<file path="config.mk">
export PLATFORM = asap7
export DESIGN_NAME = db_stream_fetcher_flat
export DESIGN_NICKNAME = d
export VERILOG_FILES = /design/src/rtl/db_stream_fetcher_if.sv /design/src/rtl/db_stream_fetcher.sv /design/src/flat_wrapper.sv
export SDC_FILE = /design/constraint.sdc
export NUM_CORES = 1
export LEC_CHECK = 0
export BUFFER_PORTS_ARGS = -buffer_cell BUFx3_ASAP7_75t_R
export CORE_AREA = 1.5 1.5 68.2 48.4
export CORNER = WC
export CTS_CLUSTER_DIAMETER = 40
export DETAILED_ROUTE_END_ITERATION = 10
export DIE_AREA = 0 0 69.7 49.9
export PLACE_DENSITY = 0.38
export SYNTH_ARGS = -nofsm -noshare
export SYNTH_HDL_FRONTEND = slang
export SYNTH_SLANG_ARGS = --single-unit
</file>
<file path="constraint.sdc">
# times in ps, capacitances in fF
create_clock -name clk -period 1038 [get_ports clk]
set_input_delay 207.6 -clock clk [delete_from_list [all_inputs] [get_ports clk]]
set_output_delay 207.6 -clock clk [all_outputs]
set_load 1 [all_outputs]
</file>
<file path="src/rtl/db_stream_fetcher_if.sv">
// AXI read-address/read-data channels plus the symbol stream of the
// database fetcher, bundled for the master (fetcher) and slave sides.
interface db_stream_fetcher_if #(
    parameter int ADDR_W = 33
);
    logic              axi0_arready_in;
    logic [7:0]        axi0_arid_out;
    logic [ADDR_W-1:0] axi0_araddr_out;
    logic [7:0]        axi0_arlen_out;
    logic              axi0_arvalid_out;
    logic [7:0]        axi0_rid_in;
    logic              axi0_rvalid_in;
    logic [255:0]      axi0_rdata_in;
    logic              axi0_rready_out;
    logic [1:0]        sym_out;
    logic              sym_valid_out;
    logic              sym_ready_in;

    modport master (
        input  axi0_arready_in, axi0_rid_in, axi0_rvalid_in,
        input  axi0_rdata_in, sym_ready_in,
        output axi0_arid_out, axi0_araddr_out, axi0_arlen_out,
        output axi0_arvalid_out, axi0_rready_out,
        output sym_out, sym_valid_out
    );

    modport slave (
        output axi0_arready_in, axi0_rid_in, axi0_rvalid_in,
        output axi0_rdata_in, sym_ready_in,
        input  axi0_arid_out, axi0_araddr_out, axi0_arlen_out,
        input  axi0_arvalid_out, axi0_rready_out,
        input  sym_out, sym_valid_out
    );
endinterface

</file>
<file path="src/rtl/db_stream_fetcher.sv">
// Fetches a run of 256-bit database beats over AXI, buffers them and
// streams them out as 2-bit nucleotide symbols, LSB first.
module db_stream_fetcher #(
    parameter int FIFO_DEPTH = 4,
    parameter int ADDR_W     = 33,
    parameter int LEN_W      = 16
) (
    input  logic              clk,
    input  logic              rst,
    input  logic              start_in,
    input  logic [ADDR_W-1:0] base_addr_in,
    input  logic [LEN_W-1:0]  num_beats_in,
    output logic              busy_out,
    output logic              done_out,
    output logic              err_out,
    db_stream_fetcher_if.master bus
);
    localparam int PW = $clog2(FIFO_DEPTH);
    localparam int CW = PW + 1;
    localparam logic [CW:0] DEPTH_V = FIFO_DEPTH[CW:0];

    typedef enum logic [1:0] {IDLE, FETCH, DRAIN, DONE} state_e;

    state_e            state_q, state_d;
    logic [ADDR_W-1:0] addr_q;
    logic [7:0]        arid_q, exp_id_q;
    logic [LEN_W-1:0]  len_q, req_q, rcv_q;
    logic [CW-1:0]     out_q, out_d, cnt_q, cnt_d;
    logic [PW-1:0]     wptr_q, rptr_q;
    logic [6:0]        sym_idx_q;
    logic              err_q, done_q;
    logic [255:0]      mem_q [FIFO_DEPTH];

    logic        arvalid, rready, ar_hs, r_hs, sym_hs, pop;
    logic [CW:0] credit;
    logic [255:0] head;

    // Outstanding reads plus buffered beats never exceed the FIFO size,
    // so every returning beat always has a free slot.
    assign credit  = {1'b0, out_q} + {1'b0, cnt_q};
    assign arvalid = (state_q == FETCH) && (req_q < len_q)
                   && (credit < DEPTH_V);
    assign rready  = ((state_q == FETCH) || (state_q == DRAIN))
                   && ((out_q != '0) || arvalid);
    assign ar_hs   = arvalid && bus.axi0_arready_in;
    assign r_hs    = rready && bus.axi0_rvalid_in;
    assign sym_hs  = (cnt_q != '0) && bus.sym_ready_in;
    assign pop     = sym_hs && (sym_idx_q == 7'd127);
    assign head    = mem_q[rptr_q];

    assign bus.axi0_arvalid_out = arvalid;
    assign bus.axi0_araddr_out  = addr_q;
    assign bus.axi0_arid_out    = arid_q;
    assign bus.axi0_arlen_out   = 8'd0;
    assign bus.axi0_rready_out  = rready;
    assign bus.sym_valid_out    = (cnt_q != '0);
    assign bus.sym_out = (cnt_q != '0) ? head[{sym_idx_q, 1'b0} +: 2] : 2'b00;

    assign busy_out = (state_q != IDLE) || start_in;
    assign done_out = done_q;
    assign err_out  = err_q;

    always_comb begin
        state_d = state_q;
        out_d   = out_q;
        cnt_d   = cnt_q;
        if (ar_hs && !r_hs) out_d = out_q + CW'(1);
        if (!ar_hs && r_hs) out_d = out_q - CW'(1);
        if (r_hs && !pop)   cnt_d = cnt_q + CW'(1);
        if (!r_hs && pop)   cnt_d = cnt_q - CW'(1);
        unique case (state_q)
            IDLE: begin
                if (start_in)
                    state_d = (num_beats_in == '0) ? DONE : FETCH;
            end
            FETCH: begin
                if (ar_hs && (req_q + LEN_W'(1) == len_q))
                    state_d = DRAIN;
            end
            DRAIN: begin
                if ((rcv_q == len_q) && (cnt_q == '0))
                    state_d = DONE;
            end
            DONE: state_d = IDLE;
        endcase
    end

    always_ff @(posedge clk) begin
        if (rst) begin
            state_q   <= IDLE;
            addr_q    <= '0;
            arid_q    <= '0;
            exp_id_q  <= '0;
            len_q     <= '0;
            req_q     <= '0;
            rcv_q     <= '0;
            out_q     <= '0;
            cnt_q     <= '0;
            wptr_q    <= '0;
            rptr_q    <= '0;
            sym_idx_q <= '0;
            err_q     <= 1'b0;
            done_q    <= 1'b0;
        end else begin
            state_q <= state_d;
            out_q   <= out_d;
            cnt_q   <= cnt_d;
            done_q  <= (state_q == DONE);
            if (r_hs)   wptr_q    <= wptr_q + PW'(1);
            if (pop)    rptr_q    <= rptr_q + PW'(1);
            if (sym_hs) sym_idx_q <= sym_idx_q + 7'd1;
            if ((state_q == IDLE) && start_in) begin
                addr_q   <= base_addr_in;
                len_q    <= num_beats_in;
                req_q    <= '0;
                rcv_q    <= '0;
                arid_q   <= '0;
                exp_id_q <= '0;
                err_q    <= 1'b0;
            end else begin
                if (ar_hs) begin
                    addr_q <= addr_q + ADDR_W'(32);
                    arid_q <= arid_q + 8'd1;
                    req_q  <= req_q + LEN_W'(1);
                end
                if (r_hs) begin
                    rcv_q    <= rcv_q + LEN_W'(1);
                    exp_id_q <= exp_id_q + 8'd1;
                    if (bus.axi0_rid_in != exp_id_q) err_q <= 1'b1;
                end
            end
        end
    end

    // Beat storage needs no reset; only pointers and count define contents.
    always_ff @(posedge clk) begin
        if (r_hs) mem_q[wptr_q] <= bus.axi0_rdata_in;
    end
endmodule

</file>
<file path="src/flat_wrapper.sv">
// flat-port wrapper written by rule: the top's interface ports become plain ports
module db_stream_fetcher_flat 
#(
    parameter int FIFO_DEPTH = 4,
    parameter int ADDR_W     = 33,
    parameter int LEN_W      = 16
)
  (clk, rst, start_in, base_addr_in, num_beats_in, busy_out, done_out, err_out, bus_axi0_arready_in, bus_axi0_rid_in, bus_axi0_rvalid_in, bus_axi0_rdata_in, bus_sym_ready_in, bus_axi0_arid_out, bus_axi0_araddr_out, bus_axi0_arlen_out, bus_axi0_arvalid_out, bus_axi0_rready_out, bus_sym_out, bus_sym_valid_out);
  db_stream_fetcher_if #(.ADDR_W(ADDR_W)) bus_i ();
  input  logic clk;
  input  logic rst;
  input  logic start_in;
  input  logic [ADDR_W-1:0] base_addr_in;
  input  logic [LEN_W-1:0] num_beats_in;
  output logic busy_out;
  output logic done_out;
  output logic err_out;
  input wire logic [$bits(bus_i.axi0_arready_in)-1:0] bus_axi0_arready_in;
  input wire logic [$bits(bus_i.axi0_rid_in)-1:0] bus_axi0_rid_in;
  input wire logic [$bits(bus_i.axi0_rvalid_in)-1:0] bus_axi0_rvalid_in;
  input wire logic [$bits(bus_i.axi0_rdata_in)-1:0] bus_axi0_rdata_in;
  input wire logic [$bits(bus_i.sym_ready_in)-1:0] bus_sym_ready_in;
  output wire logic [$bits(bus_i.axi0_arid_out)-1:0] bus_axi0_arid_out;
  output wire logic [$bits(bus_i.axi0_araddr_out)-1:0] bus_axi0_araddr_out;
  output wire logic [$bits(bus_i.axi0_arlen_out)-1:0] bus_axi0_arlen_out;
  output wire logic [$bits(bus_i.axi0_arvalid_out)-1:0] bus_axi0_arvalid_out;
  output wire logic [$bits(bus_i.axi0_rready_out)-1:0] bus_axi0_rready_out;
  output wire logic [$bits(bus_i.sym_out)-1:0] bus_sym_out;
  output wire logic [$bits(bus_i.sym_valid_out)-1:0] bus_sym_valid_out;
  assign bus_i.axi0_arready_in = bus_axi0_arready_in;
  assign bus_i.axi0_rid_in = bus_axi0_rid_in;
  assign bus_i.axi0_rvalid_in = bus_axi0_rvalid_in;
  assign bus_i.axi0_rdata_in = bus_axi0_rdata_in;
  assign bus_i.sym_ready_in = bus_sym_ready_in;
  assign bus_axi0_arid_out = bus_i.axi0_arid_out;
  assign bus_axi0_araddr_out = bus_i.axi0_araddr_out;
  assign bus_axi0_arlen_out = bus_i.axi0_arlen_out;
  assign bus_axi0_arvalid_out = bus_i.axi0_arvalid_out;
  assign bus_axi0_rready_out = bus_i.axi0_rready_out;
  assign bus_sym_out = bus_i.sym_out;
  assign bus_sym_valid_out = bus_i.sym_valid_out;
  db_stream_fetcher #(.FIFO_DEPTH(FIFO_DEPTH), .ADDR_W(ADDR_W), .LEN_W(LEN_W)) u_core (.clk(clk), .rst(rst), .start_in(start_in), .base_addr_in(base_addr_in), .num_beats_in(num_beats_in), .busy_out(busy_out), .done_out(done_out), .err_out(err_out), .bus(bus_i));
endmodule
</file>
Word level (Yosys, flattened, before mapping)
Memory sizes are Yosys's and may differ from the RTL's. A register that Yosys moved wholly into a read port is not among the register bits.
Index checks and enable logic that the tools add are counted.
{"block": "op_classes", "n_shift": 1, "mux": 16, "n_eq_ne": 10, "addsub": 13, "reduce_logical": 32, "magnitude_cmp": 2}
{"operator": "variable part select 256 x 9 -> 2 bit", "n": 1}
{"operator": "2-to-1 mux 33 bit", "n": 2}
{"operator": "adder 33 x 6 -> 33 bit (second input constant)", "n": 1}
{"operator": "adder 16 x 1 -> 16 bit (second input constant)", "n": 2}
{"operator": "== test 16 bit", "n": 2}
{"operator": "adder 8 x 1 -> 8 bit (second input constant)", "n": 2}
{"operator": "zero test 16 bit", "n": 1}
{"operator": "less-than comparator 16 bit", "n": 1}
{"operator": "logical AND 1 bit", "n": 14}
{"operator": "2-to-1 mux 2 bit", "n": 7}
{"operator": "2-to-1 mux 3 bit", "n": 4}
{"operator": "inequality test 8 bit", "n": 1}
{"operator": "case mux 2 bit (4 select lines)", "n": 1}
{"operator": "nonzero test 2 bit", "n": 4}
{"operator": "adder 7 x 1 -> 7 bit (second input constant)", "n": 1}
{"operator": "== test 7 bit (second input constant)", "n": 1}
{"operator": "adder 3 x 1 -> 3 bit (second input constant)", "n": 2}
{"operator": "inequality test 2 bit (second input constant)", "n": 3}
{"operator": "nonzero test 3 bit", "n": 2}
{"operator": "subtractor 3 x 1 -> 3 bit (second input constant)", "n": 2}
{"operator": "adder 2 x 1 -> 2 bit (second input constant)", "n": 2}
{"operator": "adder 3 x 3 -> 4 bit", "n": 1}
{"operator": "== test 2 bit (second input constant)", "n": 2}
{"operator": "less-than comparator 4 x 3 -> 1 bit (second input constant)", "n": 1}
{"operator": "9 further kinds", "n": 14}
{"block": "word_totals", "regBits": 118, "ramBits": 1024, "in_bits": 319, "elab_cells": 89, "mem_count": 1, "output_inout_bits": 57}
{"name": "u_core.mem_q", "depth": 4, "width": 256, "rd": 1, "rd_ports_with_merged_regs": 1, "write_ports": 1, "line_no": "db_stream_fetcher.sv:32", "source": "logic [255:0] mem_q [FIFO_DEPTH];"}

Longest topological paths before layout
Gate-level depths: netlist of run 1.
{"block": "depth", "word_depth": 10, "mapped_depth": 13, "depth_no_buf": 9}

Worst setup path before layout of run 1
No wires, ideal clock.
{"block": "synth_path", "kind": "reg2out", "startpoint": "reg (tool-made name)", "endpoint": "out bus_sym_out[0]", "path_stages_with_launch": 13, "n_path_buf": 3, "t_required_ps": 830.4, "setup_slack_ps": 218.7, "arrival_time_ps": 611.7, "path_cell_list": "DFFHQNx1 -> BUFx2 -> INVx1 -> BUFx2 -> BUFx2 -> NAND2x1 -> OA211x2 -> OR5x1 -> OA221x2 -> OR3x1 -> AO21x1 -> OA211x2 -> AO22x1"}
{"item": "end: declaration", "line_no": "flat_wrapper.sv:28", "source": "output wire logic [$bits(bus_i.sym_out)-1:0] bus_sym_out;"}

==> flow_summary.ini, run 1 <==
[setup_path]
crit_arrival_ps = 867
max_stage_delay_ps = 118
cp_common_cell = OA211x2
crit_type = flip-flop to output port
cp_max_fo = 63
start_kind = flip-flop
cp_cell_sequence = BUFx6f -> INVx8 -> BUFx12f -> NAND2x1 -> OA211x2 -> OR4x1 -> OA221x2 -> OR3x1 -> AO21x1 -> OA211x2 -> AO22x2 -> BUFx3
cp-end-kind = output port
cp_top_family = compound AO/OA/AOI/OAI gates
slowest_stage = DFFHQNx3
critPathRequiredTime_ps = 830
path_buf_inv = 4

[floorplanning]
ios = 376
core_mm2 = 0.00311
dieArea_mm2 = 0.00348
fp.dieH_um = 49.9
dieWidth_um = 69.7
rows = 173
start_util = 0.249

[clock_network]
clkLatencyLatePin_ps = 140
numClockSinks = 1144
cts_max_level = 3
numCtsBuffers = 72
cts_buffer_depth = 3
cts-root-buf = BUFx16f
path_clk_slew_ps = 23
cts_tree = done
cts-hold-fix-buffers = 0

[yosys]
ys_warn_count = 1
yosys.area.top_type_share = 0.431
seq_area_frac_synth = 0.431
synthTopCellsByArea = DFFHQNx1 43%, AO21x1 14%, NOR2x1 10%
ys_ff_latch = 1144
avgSynthCellArea_um2 = 0.126
synth_cell_types = 45
syn_area_um2 = 775
syn_inst = 6126
yosys.area.top_type = DFFHQNx1

[detailed_routing]
vias = 53900
wl_m2_um = 11400
drtAntennaViolNets = 0
first_iter_violations = 1200
wl_m4_um = 1550
route.detailed.drc = 0
wl_m3_um = 10000
detail_route.first_pass.iterations = 4
wire_per_inst_um = 3.52
via_per_inst = 7.83
wl_um = 24200

[pwr]
ir_worst_vdd_uv = 1570
leakage_nw = 11800
total_power_mw = 3.77
power.density_mw_per_mm2 = 4370

[sta]
maxSlewViolCount = 0
rsz0062_at_grt = yes
worst_slack_ps = -36.4
fin_crit_ps = 1074
finalSetupTns_ps = -66.7
max_slew_margin = 0.194
skew_ps = 14.6
timing.fmax_mhz = 931
min_period_over_period = 1.04
finalHoldViolations = 0
setup_viol = 2
worst_pin_slew_ps = 258

[hold_path]
hp-class = flip-flop to flip-flop

[grt]
grt_max_degree = 71
grt_pass1_wl_um = 33200
grt_pass1_vias = 47300
grt_usage = 0.0800
grt-ovfl-total = 0

[placed_design]
post-place-ws_ps = 42.3
hpwl_um = 16000
io_buffers = 367
gp_congestion = 0.541

[status]
violations = negative setup slack
status = finished with violations

[final_layout]
fill_cells = 13700
nNetsFinal = 6625
antenna_cells = 0
drive_gt1_frac = 0.282
area_growth_pct = 11.4

[run]
cap_viol_max_count = 0
## worst paths after layout
check | slack [ps] | start | cells past startpoint | endpoint
max reg2reg | 232 | u_core.req_q[2]$_SDFFE_PP0P_ | 9 | u_core.mem_q[3][149]$_DFFE_PP_
min | 78 | u_core.err_out$_SDFFE_PP0P_ | 1 | u_core.err_out$_SDFFE_PP0P_
min reg2reg | 78 | u_core.err_out$_SDFFE_PP0P_ | 1 | u_core.err_out$_SDFFE_PP0P_
max | -36 | flip-flop | 12 | bus_sym_out[0]
## cell families after synthesis
group / Yosys count / synth area share
and+or+nand+nor: 2015 / 0.232
buffers and inverters: 975 / 0.0750
AOI/OAI and AO/OA: 1916 / 0.246
xor gates and xnor gates: 75 / 0.0155
DFF: 1144 / 0.431
other: 1 / 0.0000565
## cells in the final DEF, fill, tap and decap left out, types with 12 or more instances in the layout
| cell type | instances |
|---|---|
| OA211x2 | 423 |
| AO21x1 | 1222 |
| BUFx6f | 45 |
| OA21x2 | 94 |
| NOR2x1 | 883 |
| BUFx24 | 86 |
| DFFHQNx1 | 1138 |
| XOR2x2 | 18 |
| BUFx3 | 394 |
| OA221x2 | 12 |
| INVx1 | 450 |
| INVx3 | 12 |
| NAND2x1 | 401 |
| AND4x1 | 19 |
| AND3x1 | 80 |
| OR2x2 | 29 |
| BUFx4f | 16 |
| OR5x1 | 46 |
| AOI22x1 | 65 |
| OR3x1 | 100 |
| AND5x1 | 13 |
| BUFx10 | 16 |
| AND2x2 | 372 |
| OR4x1 | 46 |
| XNOR2x2 | 56 |
| BUFx5 | 24 |
| OAI21x1 | 55 |
| BUFx2 | 91 |
| BUFx12f | 39 |
| AO32x1 | 13 |
## what timing repair did
action                     CTS  global route
gates cloned                14             4
resized for setup          178            31
hold endpoints to repair     0             0
pin swaps                   13            12
setup endpoints to repair    2             2
setup buffers               33             2
## per-layer routing
| metal | vias to the layer above | track usage | share of wire |
|---|---|---|---|
| M3 | 1962 | 0.141 | 0.41 |
| M1 | 20800 | - | - |
| M6 | 0 | 0.000227 | 0.00025 |
| M4 | 436 | 0.0220 | 0.064 |
| M5 | 6 | 0.0257 | 0.050 |
| M2 | 30700 | 0.205 | 0.47 |
| M7 | - | 0 | 0 |
## state kept, by name, indices dropped and copies added, names as in the netlist, 3 cells and up, named ones only
signal and flops:
u_core.mem_q 1024, u_core.bus.axi0_araddr_out 33, u_core.len_q 16, u_core.rcv_q 16
u_core.req_q 16, u_core.bus.axi0_arid_out 8, u_core.exp_id_q 8, u_core.sym_idx_q 7
u_core.cnt_q 3, u_core.out_q 3
## layout make-up
cell class	instances	area, µm²	share of cell area
Clock buffer	109	41.2	0.0478
Inverter	457	20.5	0.0237
Sequential cell	1144	334	0.387
Multi-Input combinational cell	4006	383	0.444
Tap cell	521	15.2	0.0176
Clock inverter	21	3.06	0.00355
Timing Repair Buffer	617	65.3	0.0757
Tie cell	8	0.350	0.000406
## report_power, final
part | total, mW | internal [mW] | switching [mW]
logic | 0.913 | 0.564 | 0.341
clock network | 1.12 | 0.713 | 0.405
registers | 1.74 | 1.54 | 0.199
total | 3.77 | 2.82 | 0.946
## cells in the mapped netlist
master and number:
AND5x1 13, NAND3x1 2, OAI22x1 1, AOI22x1 65, NOR2x1 884, AOI21x1 10, AO221x1 3, OR5x2 1
OAI21x1 55, TIELOx1 1, OA21x2 94, AO33x2 2, OA22x2 1, OR4x2 3, AND4x2 1, NOR3x1 9
OA33x2 4, OR3x1 100, AO22x1 1, OR5x1 46, OA31x2 1, AND2x2 375, INVx1 457, OR2x2 29
DFFHQNx1 1144, NAND2x1 401, XOR2x2 18, BUFx2 511, BUFx3 2, AND3x1 82, OR4x1 46, AO211x2 1
AO31x2 2, BUFx6f 4, XNOR2x2 56, OA211x2 423, AOI211x1 2, AND4x1 23, OA222x2 1, AO32x1 13
AO21x1 1223, AOI221x1 2, BUFx4f 1, OA221x2 12, XNOR2x1 1
## through the flow
step                hold WS [ps]  instance area (µm²)  cells   util
floorplan                   76.3                  775   6133      -
global placement            79.4                  804   6700  0.258
detailed placement          79.2                  804   6700  0.258
CTS                         68.1                  860   6877  0.276
global route                81.3                  863   6883  0.277
finish                      78.5                  863   6883  0.277
Power figures use the tool's default switching activity.
==> run 2: changes to the inputs <==
ABC_AREA = 1   (was unset)
CORE_AREA = 1.5 1.5 41.7 81.9   (was 1.5 1.5 68.2 48.4)
DIE_AREA = 0 0 43.2 83.4   (was 0 0 69.7 49.9)
==> run 2 against run 1 <==
  * The flow now finishes without violations
  * Clock-buffer cell count fell by 3
  * Synthesized area rose by 3.5%
  * Cell count rose by 2.5%
  * Worst setup slack improved by 63 ps
  * Register-to-register slack got worse by 38 ps
==> flow_summary.ini, run 2 <==
[setup_path]
cp-end-kind = output port
cp_common_cell = OAI21x1
reg2reg_depth = 12
crit_type = flip-flop to output port
max_stage_delay_ps = 110
r2r-end = u_core.mem_q[1][176]$_DFFE_PP_
r2r_setup_slack_ps = 194
cp_top_family = compound AO/OA/AOI/OAI gates
cp_max_fo = 64
crit_arrival_ps = 804
slowest_stage = DFFHQNx3
path_buf_inv = 4
cp_cell_sequence = BUFx6f -> BUFx16f -> BUFx16f -> AO21x1 -> AO21x1 -> NAND2x1 -> OAI21x1 -> NOR2x1 -> OAI21x1 -> OAI21x1 -> OAI21x1 -> OAI21x1 -> OAI21x1 -> NOR2x1 -> BUFx3
timing.rr.start = u_core.len_q[4]$_SDFFE_PP0P_
critPathRequiredTime_ps = 830
start_kind = flip-flop

[grt]
grt-ovfl-total = 0
grt_max_degree = 65
grt_usage = 0.0787
grt_pass1_wl_um = 33900
grt_pass1_vias = 49000

[placed_design]
hpwl_um = 16600
place_inst = 6905
gp_congestion = 0.554
io_buffers = 367
post-place-ws_ps = 113

[yosys]
syn_inst = 6072
synthArstFlopShare = 0
syn_area_um2 = 802
synthTopCellsByArea = DFFHQNx1 42%, AO21x1 17%, NOR2x1 13%
yosys.area.top_type_share = 0.416
ys_warn_count = 1
ys_ff_latch = 1144
yosys.area.top_type = DFFHQNx1
synth_xor_area_frac = 0.0141
synth_compound_area_frac = 0.311
seq_area_frac_synth = 0.416
synth_comb_area_leader = compound AO/OA/AOI/OAI gates
synthTopCellsByCount = 1524 x AO21x1, 1153 x NOR2x1, 1144 x DFFHQNx1, 667 x AOI21x1, 304 x BUFx2
synth_cell_types = 44
avgSynthCellArea_um2 = 0.132
synthAdderAreaFrac = 0.000327
yosysMostFrequentCell = AO21x1
synth_simple_gate_area_share = 0.183
ys.flop_type = DFFHQNx1

[clock_network]
numCtsBuffers = 68
cts_tree = done
clkLatencyLatePin_ps = 150
numClockSinks = 1144
path_clk_slew_ps = 24
cts_buffer_depth = 3
cts_max_level = 3
cts-hold-fix-buffers = 0
cts-root-buf = BUFx16f

[status]
status = complete, no violations

[detailed_routing]
detail_route.first_pass.iterations = 4
vias = 52700
route.detailed.drc = 0
first_iter_violations = 882
drtAntennaViolNets = 0
via_per_inst = 7.47
wire_per_inst_um = 3.45
wl_um = 24300

[sta]
min_period_over_period = 0.975
fin_crit_ps = 1012
skew_ps = 18.2
max_slew_margin = 0.210
finalHoldViolations = 0
setup_viol = 0
timing.fmax_mhz = 989
worst_slack_ps = 26.4
maxSlewViolCount = 0
worst_pin_slew_ps = 253
rsz0062_at_grt = yes

[floorplanning]
ios = 376
core_mm2 = 0.00322
fp.dieH_um = 83.4
rows = 297
dieWidth_um = 43.2
dieArea_mm2 = 0.00360
start_util = 0.249

[hold_path]
hp-class = flip-flop to flip-flop
holdPathStages = 1
min_from = u_core.mem_q[2][211]$_DFFE_PP_
holdPathEnd = u_core.mem_q[2][211]$_DFFE_PP_

[final_layout]
top_register = u_core.mem_q
final_cell_mix = 1523 x AO21x1, 1151 x NOR2x1, 1137 x DFFHQNx1, 667 x AOI21x1, 412 x BUFx3
seq_area_um2 = 334
fill_cells = 14500
final_common_cell = AO21x1
finalNonFillerCells = 7052
drive_gt1_frac = 0.165
multi_input_area_um2 = 409
area_growth_pct = 8.86
largest_reg_flops = 1024
antenna_cells = 0
nNetsFinal = 6578
final_core_util = 0.271

[pwr]
leakage_nw = 11400
total_power_mw = 3.46
ir_worst_vdd_uv = 1600
power.density_mw_per_mm2 = 3970

[run]
cap_viol_max_count = 0
run 2: changes by cell type in the layout (fill, tap and decap cells not counted), sizes merged, moves of 43 or more:
cell	before	now
AND2	375	72
NAND2	401	276
OR5	47	4
AO21	1223	1524
AOI22	65	6
OA211	423	9
XNOR2	57	11
OAI21	55	142
NOR2	884	1154
INV	472	192
OR3	100	20
AOI21	10	667
run 2: area by class of cell:
| type | count | area share |
|---|---|---|
| Multi-Input combinational cell | 4257 | 0.468 |
| Sequential cell | 1144 | 0.382 |
| Timing Repair Buffer | 598 | 0.0684 |
| Clock buffer | 106 | 0.0433 |
| Tap cell | 743 | 0.0248 |
| Inverter | 181 | 0.00974 |
| Clock inverter | 14 | 0.00262 |
| Tie cell | 8 | 0.000401 |
| Timing Repair inverter | 1 | 0.000117 |
run 2: logic make-up after synthesis:
| logic type | count (synthesis) |
|---|---|
| buf+inv | 670 |
| xor+xnor | 70 |
| other cells | 1 |
| compound gates | 2529 |
| simple gates | 1656 |
| flops | 1144 |
| fa+ha+maj | 2 |
run 2: worst max-delay path by stage:
stage | from | to | slack, ps | depth (start not counted)
final | flip-flop | bus_sym_out[0] | 26 | 15
after global routing | flip-flop | bus_sym_out[1] | -10 | 15
after CTS | flip-flop | bus_sym_out[0] | -13 | 16
after detailed placement | flip-flop | bus_sym_out[0] | 113 | 14
after global placement | flip-flop | bus_sym_out[0] | 110 | 14
after floorplan | flip-flop | bus_sym_out[0] | 314 | 14
run 2: timing repair:
item,4_1_cts,5_1_grt
gates cloned,7,4
setup endpoints to repair,2,2
resized for setup,119,11
setup buffers,15,1
pin swaps,17,12
run 2: report_power, final:
part           switching, mW  leakage (nW)  internal (mW)
logic                  0.317          6820          0.436
clock network          0.397           868          0.649
registers              0.170          3720           1.48
run 2: routing by layer:
metal / track usage / wire [µm] / part of all wire
M2: 0.165 / 9400 / 0.39
M3: 0.172 / 12500 / 0.51
M4: 0.0233 / 1550 / 0.064
M5: 0.0196 / 876 / 0.036
M6: 0 / 0 / 0
M7: 0 / 0 / 0
run 2: through the flow:
step                      hold WS (ps)  area (µm²)  setup TNS [ps]
after CTS                         38.7         872           -24.3
after global placement            76.7         825               0
final                             77.2         873               0
after detailed placement          77.2         825               0
after floorplan                   74.6         802               0
after global routing              73.1         873           -16.6
